This run uses the ASAP7 PDK with modified .lib files. The gates' delay, capacitance and power values were changed, so the results differ from those of the original ASAP7. The other PDK files (.lef, .gds, wire RC) are unchanged.

`src/rtl/reset_sequencer.sv`:
```
// reset_sequencer: synchronizes the release of the board POR, stretches it,
// then releases NUM_STAGES active-low domain resets in order (bit 0 first).
// After every domain is out of reset, a software request or a watchdog
// timeout restarts the sequence. RST_CAUSE records which event caused it.
//
// Ports:
//   CLK         rising-edge clock
//   RST         asynchronous active-high reset (inverted POR)
//   SW_RST_REQ  software reset request, level-sampled each edge
//   WDT_EN      watchdog enable
//   WDT_KICK    watchdog service strobe
//   RST_OUT_N   active-low domain resets, bit 0 released first
//   READY       high once every domain is released
//   RST_CAUSE   00 power-on, 01 software, 10 watchdog

module reset_sequencer #(
  parameter int NUM_STAGES     = 3,
  parameter int SYNC_STAGES    = 2,
  parameter int STRETCH_CYCLES = 16,
  parameter int STAGE_GAP      = 8,
  parameter int WDT_CYCLES     = 1024
) (
  input  logic                  CLK,
  input  logic                  RST,
  input  logic                  SW_RST_REQ,
  input  logic                  WDT_EN,
  input  logic                  WDT_KICK,
  output logic [NUM_STAGES-1:0] RST_OUT_N,
  output logic                  READY,
  output logic [1:0]            RST_CAUSE
);

  // One counter serves both the stretch and the inter-stage gap, since the
  // two phases never overlap. It is sized for the larger of the two.
  localparam int CNT_MAX = (STRETCH_CYCLES > STAGE_GAP) ? STRETCH_CYCLES : STAGE_GAP;
  localparam int CW      = $clog2(CNT_MAX + 1);
  localparam logic [CW-1:0] STRETCH_LAST = CW'(STRETCH_CYCLES - 1);
  localparam logic [CW-1:0] GAP_LAST     = CW'(STAGE_GAP - 1);

  localparam logic [1:0] CAUSE_POR = 2'b00;
  localparam logic [1:0] CAUSE_SW  = 2'b01;
  localparam logic [1:0] CAUSE_WDT = 2'b10;

  typedef enum logic [1:0] {
    HOLD,
    STRETCH,
    RELEASE,
    RUN
  } state_t;

  state_t                 state;
  logic [CW-1:0]          cnt;
  logic [SYNC_STAGES-1:0] sync_q;
  logic                   trigger_release;
  logic                   sw_trig;
  logic                   wdt_expire;
  logic [NUM_STAGES:0]    out_shift;
  logic [NUM_STAGES-1:0]  next_out;
  logic                   last_release;

  // Release synchronizer: cleared asynchronously, fills with ones after RST
  // drops, so assertion is immediate and release is clean.
  always_ff @(posedge CLK or posedge RST) begin
    if (RST) begin
      sync_q <= '0;
    end else begin
      sync_q <= {sync_q[SYNC_STAGES-2:0], 1'b1};
    end
  end

  assign trigger_release = sync_q[SYNC_STAGES-1];

  // Software requests are ignored while still waiting for the POR release.
  assign sw_trig = SW_RST_REQ && (state != HOLD);

  // Next domain to release: shift a one in from the bottom. When the result
  // is all ones this release is the last one and READY goes with it.
  assign out_shift    = {RST_OUT_N, 1'b1};
  assign next_out     = out_shift[NUM_STAGES-1:0];
  assign last_release = &next_out;

  generate
    if (WDT_CYCLES > 0) begin : g_wdt
      localparam int WW = $clog2(WDT_CYCLES + 1);
      localparam logic [WW-1:0] WDT_LAST = WW'(WDT_CYCLES - 1);

      logic [WW-1:0] wdt_cnt;
      logic          counting;

      // A kick on the expiry edge suppresses expiry because it removes the
      // cycle from the count.
      assign counting   = (state == RUN) && WDT_EN && !WDT_KICK;
      assign wdt_expire = counting && (wdt_cnt == WDT_LAST);

      always_ff @(posedge CLK or posedge RST) begin
        if (RST) begin
          wdt_cnt <= '0;
        end else if (!counting || wdt_expire) begin
          wdt_cnt <= '0;
        end else begin
          wdt_cnt <= wdt_cnt + WW'(1);
        end
      end
    end else begin : g_no_wdt
      logic unused_wdt_inputs;
      assign unused_wdt_inputs = WDT_EN ^ WDT_KICK;
      assign wdt_expire        = 1'b0;
    end
  endgenerate

  always_ff @(posedge CLK or posedge RST) begin
    if (RST) begin
      state     <= HOLD;
      cnt       <= '0;
      RST_OUT_N <= '0;
      READY     <= 1'b0;
      RST_CAUSE <= CAUSE_POR;
    end else if (sw_trig || wdt_expire) begin
      // Internal restart: software takes priority over a coincident expiry.
      state     <= STRETCH;
      cnt       <= '0;
      RST_OUT_N <= '0;
      READY     <= 1'b0;
      RST_CAUSE <= sw_trig ? CAUSE_SW : CAUSE_WDT;
    end else begin
      case (state)
        HOLD: begin
          cnt <= '0;
          if (trigger_release) begin
            state <= STRETCH;
          end
        end
        STRETCH: begin
          if (cnt == STRETCH_LAST) begin
            cnt       <= '0;
            RST_OUT_N <= next_out;
            if (last_release) begin
              READY <= 1'b1;
              state <= RUN;
            end else begin
              state <= RELEASE;
            end
          end else begin
            cnt <= cnt + CW'(1);
          end
        end
        RELEASE: begin
          if (cnt == GAP_LAST) begin
            cnt       <= '0;
            RST_OUT_N <= next_out;
            if (last_release) begin
              READY <= 1'b1;
              state <= RUN;
            end
          end else begin
            cnt <= cnt + CW'(1);
          end
        end
        RUN: begin
          cnt <= '0;
        end
        default: begin
          state <= HOLD;
          cnt   <= '0;
        end
      endcase
    end
  end

endmodule

```
`config.mk`:
```
export PLATFORM = asap7
export DESIGN_NAME = reset_sequencer
export DESIGN_NICKNAME = d
export VERILOG_FILES = /design/src/rtl/reset_sequencer.sv
export SDC_FILE = /design/constraint.sdc
export NUM_CORES = 1
export LEC_CHECK = 0
export ABC_CLOCK_PERIOD_IN_PS = 160
export BC_NLDM_LIB_FILES = /design/modified/asap7sc7p5t_AO_RVT_FF_nldm_211120.lib /design/modified/asap7sc7p5t_INVBUF_RVT_FF_nldm_220122.lib /design/modified/asap7sc7p5t_OA_RVT_FF_nldm_211120.lib /design/modified/asap7sc7p5t_SIMPLE_RVT_FF_nldm_211120.lib /design/modified/asap7sc7p5t_SEQ_RVT_FF_nldm_220123.lib
export BUFFER_PORTS_ARGS = -buffer_cell BUFx4_ASAP7_75t_R
export CORE_UTILIZATION = 25
export CORNER = BC
export CTS_CLUSTER_SIZE = 30
export DETAILED_ROUTE_END_ITERATION = 6
export GPL_ROUTABILITY_DRIVEN = 1
export SYNTH_ARGS = -nofsm -noshare
export SYNTH_HDL_FRONTEND = slang
export SYNTH_SLANG_ARGS = --single-unit
```
`constraint.sdc`:
```
# times in ps, capacitances in fF
create_clock -name CLK -period 160 [get_ports CLK]
set_input_delay 8 -clock CLK [delete_from_list [all_inputs] [get_ports CLK]]
set_output_delay 8 -clock CLK [all_outputs]
set_load 0.5 [all_outputs]
```
`asap7_excerpts/config.mk`:
```
# From asap7/config.mk (excerpt)
# The design's config.mk overrides what is set with ?=.
export DONT_USE_CELLS          = *x1p*_ASAP7* *xp*_ASAP7*
export DONT_USE_CELLS          += SDF* ICG*
export IO_PLACER_H             ?= M4
export IO_PLACER_V             ?= M5
export PLACE_DENSITY ?= 0.60
export MIN_ROUTING_LAYER       ?= M2
export MIN_CLK_ROUTING_LAYER   ?= M4
export MAX_ROUTING_LAYER       ?= M7
```
`asap7_excerpts/tech.lef`:
```
# From asap7/lef/asap7_tech_1x_201209.lef (excerpt)
LAYER M1
  TYPE ROUTING ;
  DIRECTION VERTICAL ;
  PITCH 0.036 ;
  WIDTH 0.018 ;
END M1
LAYER M2
  TYPE ROUTING ;
  DIRECTION HORIZONTAL ;
  WIDTH 0.018 ;
  PITCH 0.045 0.036 ;
END M2
LAYER M3
  TYPE ROUTING ;
  DIRECTION VERTICAL ;
  PITCH 0.036 ;
  WIDTH 0.018 ;
END M3
LAYER M4
  TYPE ROUTING ;
  DIRECTION HORIZONTAL ;
  PITCH 0.048 ;
  WIDTH 0.024 ;
END M4
LAYER M5
  TYPE ROUTING ;
  DIRECTION VERTICAL ;
  PITCH 0.048 ;
  WIDTH 0.024 ;
END M5
LAYER M6
  TYPE ROUTING ;
  DIRECTION HORIZONTAL ;
  PITCH 0.064 ;
  WIDTH 0.032 ;
END M6
LAYER M7
  TYPE ROUTING ;
  DIRECTION VERTICAL ;
  PITCH 0.064 ;
  WIDTH 0.032 ;
  TYPE ROUTING ;
  DIRECTION VERTICAL ;
END M7
# From asap7/lef/asap7sc7p5t_28_R_1x_220121a.lef (excerpt)
SITE asap7sc7p5t
  CLASS CORE ;
  SIZE 0.054 BY 0.270 ;
END asap7sc7p5t
```
`asap7_excerpts/setRC.tcl`:
```
# From asap7/setRC.tcl (excerpt)
# Resistance in kohm and capacitance in fF, per um of wire. Final timing uses extracted values instead.
set_layer_rc -layer M2 -resistance 4.62311E-02 -capacitance 1.84542E-01
set_layer_rc -layer M3 -resistance 3.63251E-02 -capacitance 1.53955E-01
set_layer_rc -layer M4 -resistance 2.03083E-02 -capacitance 1.89434E-01
set_layer_rc -layer M5 -resistance 1.93005E-02 -capacitance 1.71593E-01
set_layer_rc -layer M6 -resistance 1.18619E-02 -capacitance 1.76146E-01
set_layer_rc -layer M7 -resistance 1.25311E-02 -capacitance 1.47030E-01
set_wire_rc -signal -resistance 3.23151E-02 -capacitance 1.73323E-01
set_wire_rc -clock -resistance 5.13971E-02 -capacitance 1.44549E-01
```
`asap7_excerpts/modified/cells.lib`:
```
/* Modified .lib (not the original ASAP7 values) */
/* An excerpt, not the whole library; the values are the modified ones that the flow read. It holds,
   for a selection of cell families, the type with the most instances after synthesis (run 1). Some
   cells of the worst setup path after synthesis (run 1) are included. Some of that path's arcs have
   their delay table, with only the index points near the path's slews and loads. Where several
   tables fit an arc's edges, the slowest sets its delay; tables that set no delay on this path are
   left out. Further tables are examples, with their first few index points only. All files have the
   units and conditions of the first. Other cells, attributes and tables are omitted. */
/* /design/modified/asap7sc7p5t_AO_RVT_FF_nldm_211120.lib (modified) */
library (asap7sc7p5t_AO_RVT_FF_nldm_211120) {
  delay_model : table_lookup;
  capacitive_load_unit (1,ff);
  leakage_power_unit : "1pW";
  time_unit : "1ps";
  voltage_unit : "1V";
  nom_voltage : 0.77;
  lu_table_template (delay_template_7x7_x1) {
    variable_1 : input_net_transition;
    variable_2 : total_output_net_capacitance;
  }
  cell (AO32x1_ASAP7_75t_R) {
    area : 0.11664;
    pin (Y) {
      direction : output;
      function : "(A1 * A2 * A3) + (B1 * B2)";
      timing () {
        related_pin : "A3";
        timing_sense : positive_unate;
        timing_type : combinational;
        when : "(A1 * A2 * B1 * !B2)";
        cell_fall (delay_template_7x7_x1) {
          index_1 ("5, 10, 20, 40");
          index_2 ("0.72, 1.44, 2.88, 5.76");
          values ( \
            "21.59, 24.0357, 28.0989, 35.2617", \
            "22.7559, 25.207, 29.2902, 36.4563", \
            "25.1414, 27.5932, 31.6681, 38.8472", \
            "29.2775, 31.7427, 35.8904, 43.0926" \
          );
        }
      }
    }
    pin (A1) {
      direction : input;
      capacitance : 0.761628;
    }
    pin (A2) {
      direction : input;
      capacitance : 0.64354;
    }
    pin (A3) {
      direction : input;
      capacitance : 0.708904;
    }
    pin (B1) {
      direction : input;
      capacitance : 0.665695;
    }
    pin (B2) {
      direction : input;
      capacitance : 0.607032;
    }
  }
  cell (AOI21x1_ASAP7_75t_R) {
    area : 0.11664;
    leakage_power () {
      value : 147.043;
    }
    pin (Y) {
      direction : output;
      function : "(!A1 * !B) + (!A2 * !B)";
    }
    pin (A1) {
      direction : input;
      capacitance : 1.69851;
    }
    pin (A2) {
      direction : input;
      capacitance : 1.49298;
    }
    pin (B) {
      direction : input;
      capacitance : 1.70102;
    }
  }
}
/* /design/modified/asap7sc7p5t_INVBUF_RVT_FF_nldm_220122.lib (modified) */
library (asap7sc7p5t_INVBUF_RVT_FF_nldm_211120) {
  lu_table_template (delay_template_7x7_x1) {
    variable_1 : input_net_transition;
    variable_2 : total_output_net_capacitance;
  }
  cell (BUFx6f_ASAP7_75t_R) {
    area : 0.1458;
    leakage_power () {
      value : 547.953;
    }
    pin (Y) {
      direction : output;
      function : "A";
      timing () {
        related_pin : "A";
        timing_sense : positive_unate;
        timing_type : combinational;
        cell_rise (delay_template_7x7_x1) {
          index_1 ("5, 10, 20");
          index_2 ("2.88, 5.76, 11.52");
          values ( \
            "12.6329, 14.5525, 17.8719", \
            "14.4134, 16.3232, 19.6137", \
            "17.2782, 19.2101, 22.5149" \
          );
        }
      }
    }
    pin (A) {
      direction : input;
      capacitance : 1.54647;
    }
  }
  cell (INVx1_ASAP7_75t_R) {
    area : 0.04374;
    leakage_power () {
      value : 68.494;
    }
    pin (Y) {
      direction : output;
      function : "!A";
      timing () {
        related_pin : "A";
        timing_sense : negative_unate;
        timing_type : combinational;
        cell_rise (delay_template_7x7_x1) {
          index_1 ("5, 10");
          index_2 ("0.72, 1.44, 2.88");
          values ( \
            "3.60364, 4.97388, 7.65702", \
            "4.62915, 6.14069, 8.81174" \
          );
        }
      }
    }
    pin (A) {
      direction : input;
      capacitance : 0.96404;
    }
  }
}
/* /design/modified/asap7sc7p5t_OA_RVT_FF_nldm_211120.lib (modified) */
library (asap7sc7p5t_OA_RVT_FF_nldm_211120) {
  lu_table_template (delay_template_7x7_x1) {
    variable_1 : input_net_transition;
    variable_2 : total_output_net_capacitance;
  }
  cell (OA211x2_ASAP7_75t_R) {
    area : 0.11664;
    leakage_power () {
      value : 219.74;
    }
    pin (Y) {
      direction : output;
      function : "(A1 * B * C) + (A2 * B * C)";
    }
    pin (A1) {
      direction : input;
      capacitance : 0.546578;
    }
    pin (A2) {
      direction : input;
      capacitance : 0.576123;
    }
    pin (B) {
      direction : input;
      capacitance : 0.441387;
    }
    pin (C) {
      direction : input;
      capacitance : 0.451734;
    }
  }
  cell (OA31x2_ASAP7_75t_R) {
    area : 0.2187;
    pin (Y) {
      direction : output;
      function : "(A1 * B1) + (A2 * B1) + (A3 * B1)";
      timing () {
        related_pin : "A1";
        timing_sense : positive_unate;
        timing_type : combinational;
        cell_fall (delay_template_7x7_x1) {
          index_1 ("5, 10, 20");
          index_2 ("2.88, 5.76, 11.52, 23.04");
          values ( \
            "13.2501, 16.0531, 20.9298, 30.0778", \
            "13.8643, 16.6719, 21.5564, 30.7072", \
            "14.9497, 17.7488, 22.6409, 31.7916" \
          );
        }
      }
    }
    pin (A1) {
      direction : input;
      capacitance : 0.986628;
    }
    pin (A2) {
      direction : input;
      capacitance : 0.990978;
    }
    pin (A3) {
      direction : input;
      capacitance : 1.17028;
    }
    pin (B1) {
      direction : input;
      capacitance : 0.561726;
    }
  }
}
/* /design/modified/asap7sc7p5t_SIMPLE_RVT_FF_nldm_211120.lib (modified) */
library (asap7sc7p5t_SIMPLE_RVT_FF_nldm_250407) {
  lu_table_template (delay_template_7x7) {
    variable_1 : input_net_transition;
    variable_2 : total_output_net_capacitance;
  }
  power_lut_template (power_template_7x7) {
    variable_1 : input_transition_time;
    variable_2 : total_output_net_capacitance;
  }
  cell (AND3x1_ASAP7_75t_R) {
    area : 0.08748;
    cell_leakage_power : 159.271;
    leakage_power () {
      value : 159.271;
    }
    pin (Y) {
      direction : output;
      function : "(A * B * C)";
      timing () {
        related_pin : "A";
        timing_sense : positive_unate;
        timing_type : combinational;
        cell_rise (delay_template_7x7) {
          index_1 ("5, 10, 20");
          index_2 ("0.72, 1.44, 2.88");
          values ( \
            "15.8741, 18.454, 22.8594", \
            "17.1396, 19.7052, 24.1037", \
            "19.6481, 22.2272, 26.6396" \
          );
        }
      }
      internal_power () {
        related_pin : "C";
        rise_power (power_template_7x7) {
          index_1 ("5, 10, 20");
          index_2 ("0.72, 1.44");
          values ( \
            "0.239003, 0.245493", \
            "0.231955, 0.238376", \
            "0.225416, 0.229617" \
          );
        }
      }
    }
    pin (A) {
      direction : input;
      capacitance : 0.627189;
    }
    pin (B) {
      direction : input;
      capacitance : 0.587949;
    }
    pin (C) {
      direction : input;
      capacitance : 0.6196;
    }
  }
  cell (NAND2x1_ASAP7_75t_R) {
    area : 0.08748;
    cell_leakage_power : 163.571;
    leakage_power () {
      value : 163.571;
    }
    pin (Y) {
      direction : output;
      function : "(!A) + (!B)";
      timing () {
        related_pin : "A";
        timing_sense : negative_unate;
        timing_type : combinational;
        cell_rise (delay_template_7x7) {
          index_1 ("5, 10");
          index_2 ("0.72, 1.44, 2.88");
          values ( \
            "4.80806, 6.04946, 8.46257", \
            "5.82427, 7.07308, 9.50262" \
          );
        }
      }
    }
    pin (A) {
      direction : input;
      capacitance : 1.39188;
    }
    pin (B) {
      direction : input;
      capacitance : 1.39391;
    }
  }
  cell (NOR2x1_ASAP7_75t_R) {
    area : 0.08748;
    cell_leakage_power : 81.6538;
    leakage_power () {
      value : 81.6538;
    }
    pin (Y) {
      direction : output;
      function : "(!A * !B)";
      timing () {
        related_pin : "A";
        timing_sense : negative_unate;
        timing_type : combinational;
        cell_rise (delay_template_7x7) {
          index_1 ("5, 10, 20");
          index_2 ("0.72, 1.44, 2.88");
          values ( \
            "6.93307, 8.86336, 12.6387", \
            "8.1784, 10.1703, 13.9646", \
            "9.78279, 12.1577, 16.3737" \
          );
        }
      }
    }
    pin (A) {
      direction : input;
      capacitance : 1.10033;
    }
    pin (B) {
      direction : input;
      capacitance : 1.11523;
    }
  }
  cell (OR4x1_ASAP7_75t_R) {
    area : 0.10206;
    cell_leakage_power : 146.824;
    leakage_power () {
      value : 146.824;
    }
    pin (Y) {
      direction : output;
      function : "(A) + (B) + (C) + (D)";
      timing () {
        related_pin : "D";
        timing_sense : positive_unate;
        timing_type : combinational;
        cell_fall (delay_template_7x7) {
          index_1 ("10, 20, 40");
          index_2 ("2.88, 5.76");
          values ( \
            "22.0025, 27.1524", \
            "22.9865, 28.1271", \
            "24.6152, 29.7996" \
          );
        }
      }
    }
    pin (A) {
      direction : input;
      capacitance : 0.716054;
    }
    pin (B) {
      direction : input;
      capacitance : 0.668873;
    }
    pin (C) {
      direction : input;
      capacitance : 0.667444;
    }
    pin (D) {
      direction : input;
      capacitance : 0.687183;
    }
  }
  cell (TIEHIx1_ASAP7_75t_R) {
    area : 0.04374;
    cell_leakage_power : 1.6605;
    leakage_power () {
      value : 1.6605;
    }
    pin (H) {
      direction : output;
      function : "1";
    }
  }
  cell (XOR2x2_ASAP7_75t_R) {
    area : 0.16038;
    cell_leakage_power : 217.654;
    leakage_power () {
      value : 217.654;
    }
    pin (Y) {
      direction : output;
      function : "(A * !B) + (!A * B)";
      timing () {
        related_pin : "A";
        timing_sense : non_unate;
        timing_type : combinational;
        cell_rise (delay_template_7x7) {
          index_1 ("5, 10");
          index_2 ("1.44, 2.88");
          values ( \
            "23.4709, 26.0977", \
            "24.9618, 27.5928" \
          );
        }
      }
      internal_power () {
        related_pin : "B";
        rise_power (power_template_7x7) {
          index_1 ("5, 10");
          index_2 ("1.44, 2.88");
          values ( \
            "1.01078, 1.02134", \
            "1.00121, 1.0139" \
          );
        }
      }
    }
    pin (A) {
      direction : input;
      capacitance : 0.995826;
    }
    pin (B) {
      direction : input;
      capacitance : 1.08174;
    }
  }
}
/* /design/modified/asap7sc7p5t_SEQ_RVT_FF_nldm_220123.lib (modified) */
library (asap7sc7p5t_SEQ_RVT_FF_nldm_220123) {
  lu_table_template (delay_template_7x7) {
    variable_1 : input_net_transition;
    variable_2 : total_output_net_capacitance;
  }
  power_lut_template (passive_power_template_7x1) {
    variable_1 : input_transition_time;
  }
  cell (DFFASRHQNx1_ASAP7_75t_R) {
    area : 0.37908;
    leakage_power () {
      value : 417.569;
    }
    pin (QN) {
      direction : output;
      function : "IQN";
      timing () {
        related_pin : "CLK";
        timing_sense : non_unate;
        timing_type : rising_edge;
        cell_fall (delay_template_7x7) {
          index_1 ("5, 10");
          index_2 ("2.88, 5.76");
          values ( \
            "40.6782, 49.0592", \
            "42.0162, 50.3947" \
          );
        }
      }
    }
    pin (CLK) {
      direction : input;
      capacitance : 0.508184;
      internal_power () {
        when : "(!D * !RESETN * !SETN * !QN)";
        rise_power (passive_power_template_7x1) {
          index_1 ("5, 10, 20");
          values ( \
            "0.183975, 0.181313, 0.178735" \
          );
        }
      }
    }
    pin (D) {
      direction : input;
      capacitance : 0.629663;
    }
    pin (RESETN) {
      direction : input;
      capacitance : 0.810938;
    }
    pin (SETN) {
      direction : input;
      capacitance : 1.1761;
    }
    ff (IQN,IQNN) {
      clear : "!SETN";
      clocked_on : "CLK";
      next_state : "!D";
      preset : "!RESETN";
    }
  }
}
```
(results with the modified .lib)
### Word-level counts from Yosys, hierarchy flattened

Cells that the tools add are included.

* register bits: 26
* input bits: 5
* output and inout bits: 6
* logic and storage cells: 57

* $add $sub $neg: 2
* equality and inequality tests: 10
* mux-type cells: 22
* reductions and logical operators: 16

Operator list (count)
* 5-bit two-way mux: 3
* 5-bit case mux with 3 select lines: 1
* 2-bit two-way mux: 6
* 3-bit != test, second input constant: 4
* 11-bit by 1-bit adder with 11-bit output, second input constant: 1
* 11-bit by 10-bit == test with 1-bit output, second input constant: 1
* 11-bit two-way mux: 1
* 3-bit two-way mux: 3
* 2-bit case mux with 3 select lines: 1
* 3-bit case mux with 2 select lines: 1
* 5-bit by 1-bit adder with 5-bit output, second input constant: 1
* 5-bit by 3-bit == test with 1-bit output, second input constant: 1
* 5-bit by 4-bit == test with 1-bit output, second input constant: 1
* 1-bit two-way mux: 5
* 5-bit AND reduction: 1
* 2-bit == test, second input constant: 2
* 1-bit logical AND: 4
* 4-bit nonzero test: 1
* 3-bit AND reduction: 1
* 3-bit nonzero test: 1
* 2-bit by 1-bit == test with 1-bit output, second input constant: 1
* 1-bit logical NOT: 2
* 2-bit logical NOT: 1
* 1-bit logical OR: 2
* 4 further kinds: 4

### Logic depth before layout (Yosys ltp)

Gate-level depths: netlist (run 1).

* word-level depth: 7
* depth in mapped cells: 7
* mapped depth without buffers: 5

### Worst setup path before layout (run 1)

OpenSTA, ideal clock, no wires.

* path kind: reg2reg
* from: register g_wdt.wdt_cnt[0]
* to: register state[0]
* data arrival time: 149.2 ps
* path slack: -2.4 ps
* stages on the path, launching flop included: 6
* buffers on the path: 0
* path through: DFFASRHQNx1 -> OR5x1 -> OR4x1 -> OA31x2 -> AO32x1 -> AOI21x1

* cells in the longest elaborated chain, start to end: 5
* elaborated cells on any way between the ends: 10
* those cells by class: eq/ne: 5; mux: 1; reduce/logical: 4

RTL lines
* from (decl): RTL line 87 `logic [WW-1:0] wdt_cnt;`
* from (signal assigned): RTL line 101 `wdt_cnt <= wdt_cnt + WW'(1);`
* 11-bit by 10-bit == test with 1-bit output (*): RTL line 93 `assign wdt_expire = counting && (wdt_cnt == WDT_LAST);`
* 1-bit logical AND (*): RTL line 93
* 1-bit logical OR (*): RTL line 118 `end else if (sw_trig || wdt_expire) begin`
* 3-bit != test (no source line) / 4-bit nonzero test (equally long branches)
* 5-bit AND reduction (no source line)
* to (signal assigned): RTL line 113 `state <= HOLD;`
* to (signal assigned): RTL line 120 `state <= STRETCH;`
* to (signal assigned): RTL line 130 `state <= STRETCH;`
* to (decl): RTL line 51 `state_t state;`

Every way passes the cells marked *; elsewhere a longest branch is shown, timed or not.
A chain may end at the register's enable or synchronous reset.

### Worst setup path in the final report (run 1)

* from: register g_wdt.wdt_cnt[3]
* to: register state[0]

The elaborated chain is that of the path after synthesis.

### The excerpt's cells in the synthesized netlist (run 1)

Cells by type
* DFFASRHQNx1: count 26, area 9.856 um^2
* INVx1: count 17, area 0.744 um^2
* AND3x1: count 10, area 0.875 um^2
* NAND2x1: count 7, area 0.612 um^2
* XOR2x2: count 5, area 0.802 um^2
* OA211x2: count 4, area 0.467 um^2
* AOI21x1: count 3, area 0.350 um^2
* OR4x1: count 3, area 0.306 um^2
* NOR2x1: count 3, area 0.262 um^2
* OA31x2: count 2, area 0.437 um^2
* BUFx6f: count 1, area 0.146 um^2
* AO32x1: count 1, area 0.117 um^2
* TIEHIx1: count 1, area 0.044 um^2
* other types (13): count 28, area 2.945 um^2
* all cells: count 111, area 17.963 um^2

### Cell delays on the worst setup path before layout (run 1)

OpenSTA, ideal clock, no wires.

* path kind: reg2reg
* launch clock arrival: 0.0 ps

Arc by arc
* DFFASRHQNx1: timing arc CLK->QN, transitions rise->fall, input transition 0.0 ps, load capacitance 4.05 fF, arc delay 42.7 ps
* OR5x1: timing arc B->Y, transitions fall->fall, input transition 28.2 ps, load capacitance 4.63 fF, arc delay 29.8 ps
* OR4x1: timing arc D->Y, transitions fall->fall, input transition 20.2 ps, load capacitance 3.63 fF, arc delay 24.3 ps
* OA31x2: timing arc A1->Y, transitions fall->fall, input transition 15.9 ps, load capacitance 5.78 fF, arc delay 17.3 ps
* AO32x1: timing arc A3->Y, transitions fall->fall, input transition 13.6 ps, load capacitance 1.49 fF, arc delay 26.2 ps
* AOI21x1: timing arc A2->Y, transitions fall->rise, input transition 12.3 ps, load capacitance 0.63 fF, arc delay 8.8 ps

* data arrival time: 149.2 ps
* data required time: 146.8 ps
* path slack: -2.4 ps

(results with the modified .lib)
==> summary.txt, run 1 <==
Status
  – Outcome: completed

Pwr
  – Reg power frac: 28.3%
  – Cell Int Power: 0.281 mW
  – Combinational share of power: 53.9%
  – Static leakage: 22.2 nW
  – Pwr Density: 23600 nW/um^2
  – Psw: 0.272 mW
  – Power share of the clock group: 17.8%
  – Peak supply drop: 0.00483 V
  – Switching part of the total power: 49.2%

Synthesis
  – Cells after Synth: 111
  – Seq/Total Area, Yosys: 54.9%
  – Adder-cell share of the synthesized area: 0%
  – Post-synthesis compound-gate area fraction: 13.3%
  – Cell Area, Synth: 18.0 sq um
  – Yosys warns: 1
  – Simple-gate area share of the yosys netlist: 19.9%
  – Syn_area_per_cell: 0.162 sq um
  – Post-synthesis cell type count: 26
  – Largest family of logic cells by synthesized area: simple AND/OR/NAND/NOR gates
  – XOR/XNOR Fraction of Synth Area: 6.25%
  – Synth Register Bits: 26

Route
  – DR top layer: M5
  – Routed len/inst: 1.21 microns
  – Remaining DRCs: 0
  – Pre-antenna DRT Iters: 2
  – ANT nets after route: 0
  – Drt initial violations: 30
  – Via density: 5.06
  – Vias post-DR: 1154
  – M4 wire length: 18 microns
  – M3 routed WL: 126 microns
  – Total Wirelength: 275 microns
  – WL M2: 124 microns

Critical path
  – R2R Setup Slk: 2 ps
  – Reg-to-reg endpoint: state[0]
  – Critical Path Slowest Stage Cell: DFFASRHQNx1
  – Slowest stage delay, CP: 42 ps
  – Worst path buffer plus inverter count: 0
  – Peak fanout along the critical path: 5
  – Worst Path Required: 190 ps
  – Worst path cell trace: OR5x1, OR4x1, OA31x2, AO32x1, AOI21x1
  – Family with the most delay on the worst path: simple AND/OR/NAND/NOR gates
  – Worst EP arrival: 188 ps
  – RR Startpoint: g_wdt.wdt_cnt[3]
  – Type of the worst setup path: reg -> reg
  – Worst setup EP type: flip-flop
  – Worst Reg2Reg Path Length in Cells: 5
  – Nature of the critical path startpoint: flip-flop

Floorplan
  – Site row count: 31
  – Die Span X: 10.5 microns
  – IO Pins: 11
  – Initial Util: 25.5%
  – Die ar.: 110 sq um
  – Core ar.: 70.5 sq um
  – Die Height: 10.5 microns

Timing
  – RSZ-0062 raised after global routing: true
  – Period Utilization, post-route: 98.5%
  – Final setup fails: 0
  – Max-slew violations: 0
  – Clock Skews: 4.57 ps
  – Slew headroom: 64.3%
  – Actual slew at the worst max-slew pin: 114 ps
  – Max Clock Freq: 6350 MHz
  – Min Tclk post-route: 158 ps
  – Endpoints failing hold: 0
  – Final Worst Setup Slack: 2.46 ps

GRT
  – Total track usage: 3.37%
  – Vias in the first global route: 1064
  – First-pass GRT wire length: 473 microns
  – Largest net degree at the start of global routing: 27
  – Grt total ovfl: 0

Placed design
  – Pre-CTS setup slack: -2.15 ps
  – Dpl hpwl: 205 microns
  – Placed Cells incl. Taps: 215
  – Routability Congestion: 0.515
  – # port buffers: 10

Hold path
  – Hold Path Class: in -> reg
  – Hold Crit Start: SW_RST_REQ
  – Worst hold stages: 5
  – Worst hold endpoint: RST_CAUSE[1]

Layout
  – Synthesis-to-finish area growth: 30.4%
  – Share of layout cells above drive strength 1: 34.3%
  – Non-filler cells, final: 228
  – Final net count: 172
  – Commonest non-fill, non-tap cell in the layout: TIEHIx1
  – Most frequent cells in the layout: TIEHIx1 (27), DFFASRHQNx1 (26), INVx1 (17)
  – Antenna diodes: 0

Clocking
  – Post-CTS sizing: 0
  – TritonCTS Buffers: 3
  – Skew-Pair Late Insertion Delay: 43 ps
  – TritonCTS clock tree: done
  – TritonCTS Sinks: 26
  – Worst-path clk slew: 37 ps
  – Clk buf depth: 2
  – Htree depth: 1
  – Root buffer selected by CTS: BUFx2

Run
  – Max cap viols: 0
-- cell type report --
cell class	instances	area, sq um
flip-flops and latches	26	9.86
multi-input cells	65	7.09
fillers	343	47.1
inverters	17	0.744
well taps	62	1.81
clock inverters	1	0.0583
clock buffers	3	0.219
tie cells	27	1.18
repair buffers	27	2.46
-- cell usage after synthesis --
cell type,instances,area [sq um]
NOR2x1,3,0.262
INVx1,17,0.744
XNOR2x2,2,0.321
XOR2x2,5,0.802
TIEHIx1,1,0.0437
OA31x2,2,0.437
AO21x1,3,0.262
OAI21x1,3,0.350
OR2x2,3,0.262
OR3x4,1,0.131
AND2x2,3,0.262
BUFx3,1,0.0875
OR4x1,3,0.306
AND4x2,1,0.117
OR5x1,2,0.233
AND3x1,10,0.875
DFFASRHQNx1,26,9.86
AND4x1,1,0.102
NOR2x2,1,0.146
BUFx6f,1,0.146
OA21x2,4,0.408
NAND2x1,7,0.612
OR3x1,3,0.262
AOI21x1,3,0.350
AO32x1,1,0.117
OA211x2,4,0.467
-- worst max path at each step --
stage | startpoint | slack (ps) | depth (start not counted) | endpoint
after floorplan | g_wdt.wdt_cnt[0] | 0.1 | 5 | state[0]
after global placement | g_wdt.wdt_cnt[3] | -0.5 | 5 | state[0]
after detailed placement | g_wdt.wdt_cnt[3] | -2 | 5 | state[0]
after CTS | g_wdt.wdt_cnt[0] | 2 | 5 | state[0]
after global routing | g_wdt.wdt_cnt[1] | -1 | 5 | state[0]
final | g_wdt.wdt_cnt[3] | 2 | 5 | state[0]
-- kinds of logic (layout without fill, tap and decap cells) --
kind of cell,after synthesis,after routing
simple gates,38,38
flops,26,26
other cells,1,27
buf+inv,19,48
xor+xnor,7,7
compound gates,20,20
-- through the flow --
step           area, sq um  util, %  power (mW)  hold WS (ps)  TNS (ps)
2_1_floorplan         19.1        -       0.396          18.6         0
3_3_place_gp          22.4     31.8       0.444          27.1    -0.506
3_5_place_dp          22.4     31.8       0.444          26.7     -2.15
4_1_cts               23.3     33.1       0.554          3.54         0
5_1_grt               23.4     33.2       0.581          3.43     -1.32
6_report              23.4     33.2       0.553          3.40         0
-- state kept, by name, indices dropped and copies added, names as in the netlist --
name	cells
state	2
cnt	5
RST_OUT_N	3
RST_CAUSE	2
g_wdt.wdt_cnt	11
sync_q	2
READY	1
-- worst min-delay path, cell delays in order --
cell	delay, ps
BUFx4	16
INVx1	5
AO21x1	17
INVx1	8
AOI21x1	6
-- routing by layer --
layer  GRT usage [%]  up-vias
M1                 -      453
M2              7.84      653
M3              6.40       44
M4              1.58        4
M5             0.688        0
M6                 0        0
M7                 0        -
-- power by group through the flow --
| stage | clock network (mW) | registers, mW | logic [mW] |
|---|---|---|---|
| final | 0.0984 | 0.157 | 0.298 |
| after global routing | 0.108 | 0.159 | 0.314 |
| after CTS | 0.102 | 0.157 | 0.294 |
| after detailed placement | 0 | 0.160 | 0.284 |
| after global placement | 0 | 0.160 | 0.284 |
| after floorplan | 0 | 0.157 | 0.239 |
-- what timing repair did --
item / in CTS / in global routing
hold endpoints to repair: 28 / 0
setup endpoints to repair: 1 / 1
hold buffers: 3 / 0
pin swaps: 4 / 2
setup buffers: 5 / 1
No activity file was read; power rests on OpenSTA's default activity.
==> run 2, diff against run 1 <==
- ABC_CLOCK_PERIOD_IN_PS: 160 -> 130
- CORE_UTILIZATION: 25 -> 47
- PLACE_DENSITY: default -> 0.69
- RECOVER_POWER: default -> 50
- clock period: 160 -> 130 ps (I/O delays scaled with it)
(results with the modified .lib)
==> run 2 against run 1 <==
  * The flow now finishes with violations (negative setup slack)
  * Final cell count down 2.2%
  * Die area down 39%
  * Critical path depth unchanged
  * Register-to-register slack worse by 34 ps
  * Critical path type unchanged
==> summary.txt, run 2 (synthesis results as in run 1) <==
Status
  – Outcome: complete, but fails checks
  – Violated checks: negative setup slack

Timing
  – Endpoints failing hold: 0
  – Slew headroom: 65.7%
  – Min Tclk post-route: 161 ps
  – RSZ-0062 raised after global routing: true
  – Actual slew at the worst max-slew pin: 110 ps
  – Period Utilization, post-route: 124%
  – Max Clock Freq: 6200 MHz
  – Final Worst Setup Slack: -31.3 ps
  – Clock Skews: 3.60 ps
  – Final setup fails: 23
  – Max-slew violations: 0
  – Final hold slack: 8.12 ps
  – Setup TNS: -393 ps

Run
  – Max cap viols: 0

Placed design
  – Pre-CTS setup slack: -29.9 ps
  – Routability Congestion: 0.460
  – Dpl hpwl: 220 microns
  – Area after DPL: 23.0 sq um
  – # port buffers: 10
  – Placed Cells incl. Taps: 210

Layout
  – Most frequent cells in the layout: TIEHIx1 (27), DFFASRHQNx1 (26), BUFx3 (24)
  – Synthesis-to-finish area growth: 36.4%
  – Biggest register: g_wdt.wdt_cnt
  – Non-filler cells, final: 223
  – Largest regs: g_wdt.wdt_cnt: 11 flops, cnt: 5 flops, RST_OUT_N: 3 flops
  – Share of layout cells above drive strength 1: 40.8%
  – Fin area: 24.5 sq um
  – Commonest non-fill, non-tap cell in the layout: TIEHIx1
  – Antenna diodes: 0
  – Util after Layout: 67.0%
  – Largest register FFs: 11
  – Final net count: 186

Clocking
  – Worst-path clk slew: 33 ps
  – Htree depth: 1
  – TritonCTS Sinks: 26
  – TritonCTS Buffers: 3
  – Clk buf depth: 2
  – Root buffer selected by CTS: BUFx2
  – Skew-Pair Late Insertion Delay: 42 ps
  – TritonCTS clock tree: done

Critical path
  – Family with the most delay on the worst path: flip-flops
  – Slowest stage delay, CP: 52 ps
  – Worst path buffer plus inverter count: 1
  – RR Startpoint: state[0]
  – Setup crit end: state[0]
  – Worst setup EP type: flip-flop
  – Worst path cell trace: BUFx6f, OR4x2, OA31x2, AO32x1, AOI21x1
  – R2R Setup Slk: -31 ps
  – Critical Path Slowest Stage Cell: DFFASRHQNx1
  – WP depth: 5
  – Reg-to-reg endpoint: state[0]
  – Worst Path Required: 163 ps
  – Worst Setup SP: state[0]
  – Peak fanout along the critical path: 8
  – Worst EP arrival: 194 ps
  – Nature of the critical path startpoint: flip-flop
  – Type of the worst setup path: reg -> reg
  – Worst Reg2Reg Path Length in Cells: 5

Route
  – Total Wirelength: 287 microns
  – Via density: 5.44
  – WL M2: 114 microns
  – Routed len/inst: 1.29 microns
  – Vias post-DR: 1214
  – ANT nets after route: 0
  – Remaining DRCs: 0
  – M4 wire length: 17 microns
  – Drt initial violations: 16
  – M3 routed WL: 150 microns
  – Pre-antenna DRT Iters: 2

GRT
  – M3 Track Usage GR: 12.9%
  – GR peak layer: M3
  – Global Route M4 Usage: 1.86%
  – Total track usage: 5.79%
  – Grt total ovfl: 0
  – Largest net degree at the start of global routing: 27
  – GR Layer Usage M2: 11.5%
  – Vias in the first global route: 1213
  – First-pass GRT wire length: 505 microns

Pwr
  – Cell Int Power: 0.389 mW
  – Static leakage: 27.6 nW
  – Combinational share of power: 59.3%
  – Peak supply drop: 0.00936 V
  – Overall Power: 0.736 mW
  – Power share of the clock group: 15.3%
  – Psw: 0.347 mW
  – Switching part of the total power: 47.2%
  – Reg power frac: 25.5%
  – Pwr Density: 30000 nW/um^2

Floorplan
  – IO Pins: 11
  – Die Height: 8.18 microns
  – Die ar.: 66.9 sq um
  – Initial Util: 49.1%
  – Core ar.: 36.6 sq um
  – Site row count: 22
  – Die Span X: 8.18 microns

Hold path
  – Hold Path Class: in -> reg
## run 2: area by class of cell
class | instances | area (sq um)
inverters | 17 | 0.758
multi-input cells | 65 | 7.29
flip-flops and latches | 26 | 9.86
well taps | 44 | 1.28
repair buffers | 41 | 3.92
fillers | 196 | 12.1
tie cells | 27 | 1.18
clock buffers | 3 | 0.219
## run 2: per-layer routing
metal / vias up / part of all wire [%]
M4: 7 / 5.9
M6: 0 / 0
M5: 0 / 1.4
M3: 33 / 52
M1: 480 / -
M7: - / 0
M2: 694 / 40
## run 2: worst min path at each step
stage | slack [ps] | startpoint | cells after the start | end
2_1_floorplan | 18 | WDT_KICK | 2 | g_wdt.wdt_cnt[5]
3_3_place_gp | 27 | sync_q[0] | 1 | sync_q[1]
3_5_place_dp | 28 | sync_q[0] | 1 | sync_q[1]
4_1_cts | 7 | WDT_KICK | 5 | g_wdt.wdt_cnt[8]
5_1_grt | 7 | WDT_KICK | 5 | g_wdt.wdt_cnt[6]
6_report | 8 | WDT_KICK | 5 | g_wdt.wdt_cnt[8]
## run 2: worst reg2reg max path: stages (launching register included)
cell and delay, ps:
DFFASRHQNx1 52, BUFx6f 23, OR4x2 26, OA31x2 18
AO32x1 25, AOI21x1 9
## run 2: power by group through the flow
stage	logic [mW]	registers (mW)	clock network, mW
after floorplan	0.295	0.193	0
after global placement	0.376	0.196	0
after detailed placement	0.384	0.197	0
after CTS	0.426	0.189	0.115
after global routing	0.455	0.190	0.122
final	0.436	0.187	0.112
## run 2: timing repair
| item | CTS | global route |
|---|---|---|
| hold endpoints to repair | 31 | 0 |
| pin swaps | 16 | 7 |
| setup buffers | 6 | 1 |
| gates cloned | 0 | 0 |
| gates resized for setup | 6 | 2 |
| endpoints found under the setup margin | 22 | 25 |
| hold buffers | 3 | 0 |
==> run 3, diff against run 2 <==
- CORE_UTILIZATION: 47 -> 25
- PLACE_DENSITY: 0.69 -> default
(results with the modified .lib)
==> run 3 against run 2 <==
  * The run still ends with negative setup slack unresolved
  * Critical path depth unchanged
  * Clock-buffer cell count unchanged
  * First-iteration DRC count grew 130%
  * Final cell count grew 7.6%
  * Largest cell class unchanged
==> summary.txt, run 3 (synthesis results as in run 1) <==
Status
  – Outcome: complete, but fails checks
  – Violated checks: negative setup slack

Layout
  – Fin area: 24.8 sq um
  – Largest register FFs: 11
  – Most frequent cells in the layout: TIEHIx1 (27), BUFx3 (27), DFFASRHQNx1 (26)
  – Final net count: 185
  – Largest regs: g_wdt.wdt_cnt: 11 flops, cnt: 5 flops, RST_OUT_N: 3 flops
  – Biggest register: g_wdt.wdt_cnt
  – Synthesis-to-finish area growth: 38.0%
  – Non-filler cells, final: 240
  – Util after Layout: 35.2%
  – FILL cells: 351
  – Antenna diodes: 0
  – Share of layout cells above drive strength 1: 40.4%

Clocking
  – Root buffer selected by CTS: BUFx2
  – Skew-Pair Late Insertion Delay: 42 ps
  – TritonCTS Sinks: 26
  – Htree depth: 1
  – TritonCTS Buffers: 3
  – Worst-path clk slew: 34 ps
  – Clk buf depth: 2
  – TritonCTS clock tree: done

Critical path
  – Family with the most delay on the worst path: flip-flops
  – Worst EP arrival: 190 ps
  – RR Startpoint: state[0]
  – Worst path cell trace: XOR2x2, OA31x2, NOR2x2, AO32x1, AOI21x1
  – Slowest stage delay, CP: 56 ps
  – Reg-to-reg endpoint: state[0]
  – R2R Setup Slk: -27 ps
  – WP depth: 5
  – Critical Path Slowest Stage Cell: DFFASRHQNx1
  – Type of the worst setup path: reg -> reg
  – Worst Path Required: 163 ps
  – Nature of the critical path startpoint: flip-flop
  – Worst setup EP type: flip-flop
  – Worst path buffer plus inverter count: 0
  – Worst Reg2Reg Path Length in Cells: 5
  – Peak fanout along the critical path: 7

GRT
  – Global Route M4 Usage: 1.07%
  – Largest net degree at the start of global routing: 27
  – Grt total ovfl: 0
  – First-pass GRT wire length: 486 microns
  – GR peak layer: M2
  – Vias in the first global route: 1117
  – GR Layer Usage M2: 7.81%
  – Total track usage: 3.48%
  – M3 Track Usage GR: 6.85%

Pwr
  – Peak supply drop: 0.00642 V
  – Cell Int Power: 0.387 mW
  – Combinational share of power: 59.8%
  – Pwr Density: 29900 nW/um^2
  – Switching part of the total power: 47.7%
  – Psw: 0.353 mW
  – Power share of the clock group: 15.2%
  – Overall Power: 0.741 mW
  – Reg power frac: 25.1%
  – Static leakage: 26.3 nW

Timing
  – Final setup fails: 23
  – Actual slew at the worst max-slew pin: 115 ps
  – Clock Skews: 3.61 ps
  – Final Worst Setup Slack: -27.0 ps
  – Period Utilization, post-route: 121%
  – Max-slew violations: 0
  – RSZ-0062 raised after global routing: true
  – Slew headroom: 64.1%
  – Max Clock Freq: 6370 MHz
  – Endpoints failing hold: 0
  – Min Tclk post-route: 157 ps

Floorplan
  – Die Height: 10.5 microns
  – Die ar.: 110 sq um
  – Site row count: 31
  – Core ar.: 70.5 sq um
  – IO Pins: 11
  – Initial Util: 25.5%
  – Die Span X: 10.5 microns

Route
  – ANT nets after route: 0
  – Via density: 4.97
  – Remaining DRCs: 0
  – Total Wirelength: 287 microns
  – Routed len/inst: 1.20 microns
  – Vias post-DR: 1192
  – Drt initial violations: 37
  – Pre-antenna DRT Iters: 3

Hold path
  – Hold Crit Start: WDT_EN
  – Worst hold stages: 5
  – Hold Path Class: in -> reg
  – Worst hold endpoint: g_wdt.wdt_cnt[5]

Run
  – Max cap viols: 0

Placed design
  – Placed Cells incl. Taps: 226
  – Area after DPL: 23.4 sq um
  – # port buffers: 10
  – Routability Congestion: 0.537
  – Dpl hpwl: 210 microns
==> run 3: power groups by stage <==
| stage | Combinational, mW | Clock, mW | Sequential (mW) |
|---|---|---|---|
| after detailed placement | 0.388 | 0 | 0.194 |
| final | 0.443 | 0.112 | 0.186 |
| after floorplan | 0.295 | 0 | 0.193 |
| after global placement | 0.384 | 0 | 0.193 |
| after global routing | 0.463 | 0.125 | 0.189 |
| after CTS | 0.406 | 0.117 | 0.190 |
==> run 3: repair_timing <==
| item | in CTS | in global routing |
|---|---|---|
| hold buffers | 1 | 1 |
| setup endpoints to repair | 22 | 26 |
| resized for setup | 1 | 4 |
| hold endpoints to repair | 26 | 2 |
| pin swaps | 12 | 3 |
| setup buffers | 6 | 4 |
==> run 3: layout make-up <==
class | instances | area, sq um | area share, %
clock buffer | 3 | 0.219 | 0.882
inverter | 17 | 0.758 | 3.06
multi-input combinational | 65 | 7.28 | 29.4
sequential | 26 | 9.86 | 39.8
tap | 62 | 1.81 | 7.29
tie | 27 | 1.18 | 4.76
timing repair buffer | 40 | 3.69 | 14.9
==> run 3: worst max-delay path by stage <==
stage	endpoint	startpoint
6_report	state[0]	state[0]
3_3_place_gp	state[0]	state[0]
2_1_floorplan	state[0]	g_wdt.wdt_cnt[0]
4_1_cts	state[0]	state[0]
5_1_grt	state[0]	state[0]
3_5_place_dp	state[0]	state[0]
==> run 3: metrics by stage <==
| step | setup slack [ps] | hold slack (ps) | TNS, ps |
|---|---|---|---|
| global placement | -27.4 | 26.8 | -234 |
| global route | -31.6 | 3.96 | -354 |
| finish | -27.0 | 4.91 | -266 |
| detailed placement | -28.5 | 26.9 | -245 |
| floorplan | -26.9 | 17.9 | -164 |
| CTS | -31.9 | 1.03 | -302 |
==> run 3: metal layers <==
layer / routed length (microns) / vias to the layer above / share of wire [%]
M4: 16 / 8 / 5.6
M6: 0 / 0 / 0
M7: 0 / - / 0
M1: - / 478 / -
M2: 125 / 666 / 44
M3: 139 / 40 / 48
M5: 7 / 0 / 2.4
==> run 3: worst register-to-register path, stage delays in order (launching register included) <==
cell	delay, ps
DFFASRHQNx1	56
XOR2x2	32
OA31x2	19
NOR2x2	8
AO32x1	24
AOI21x1	9
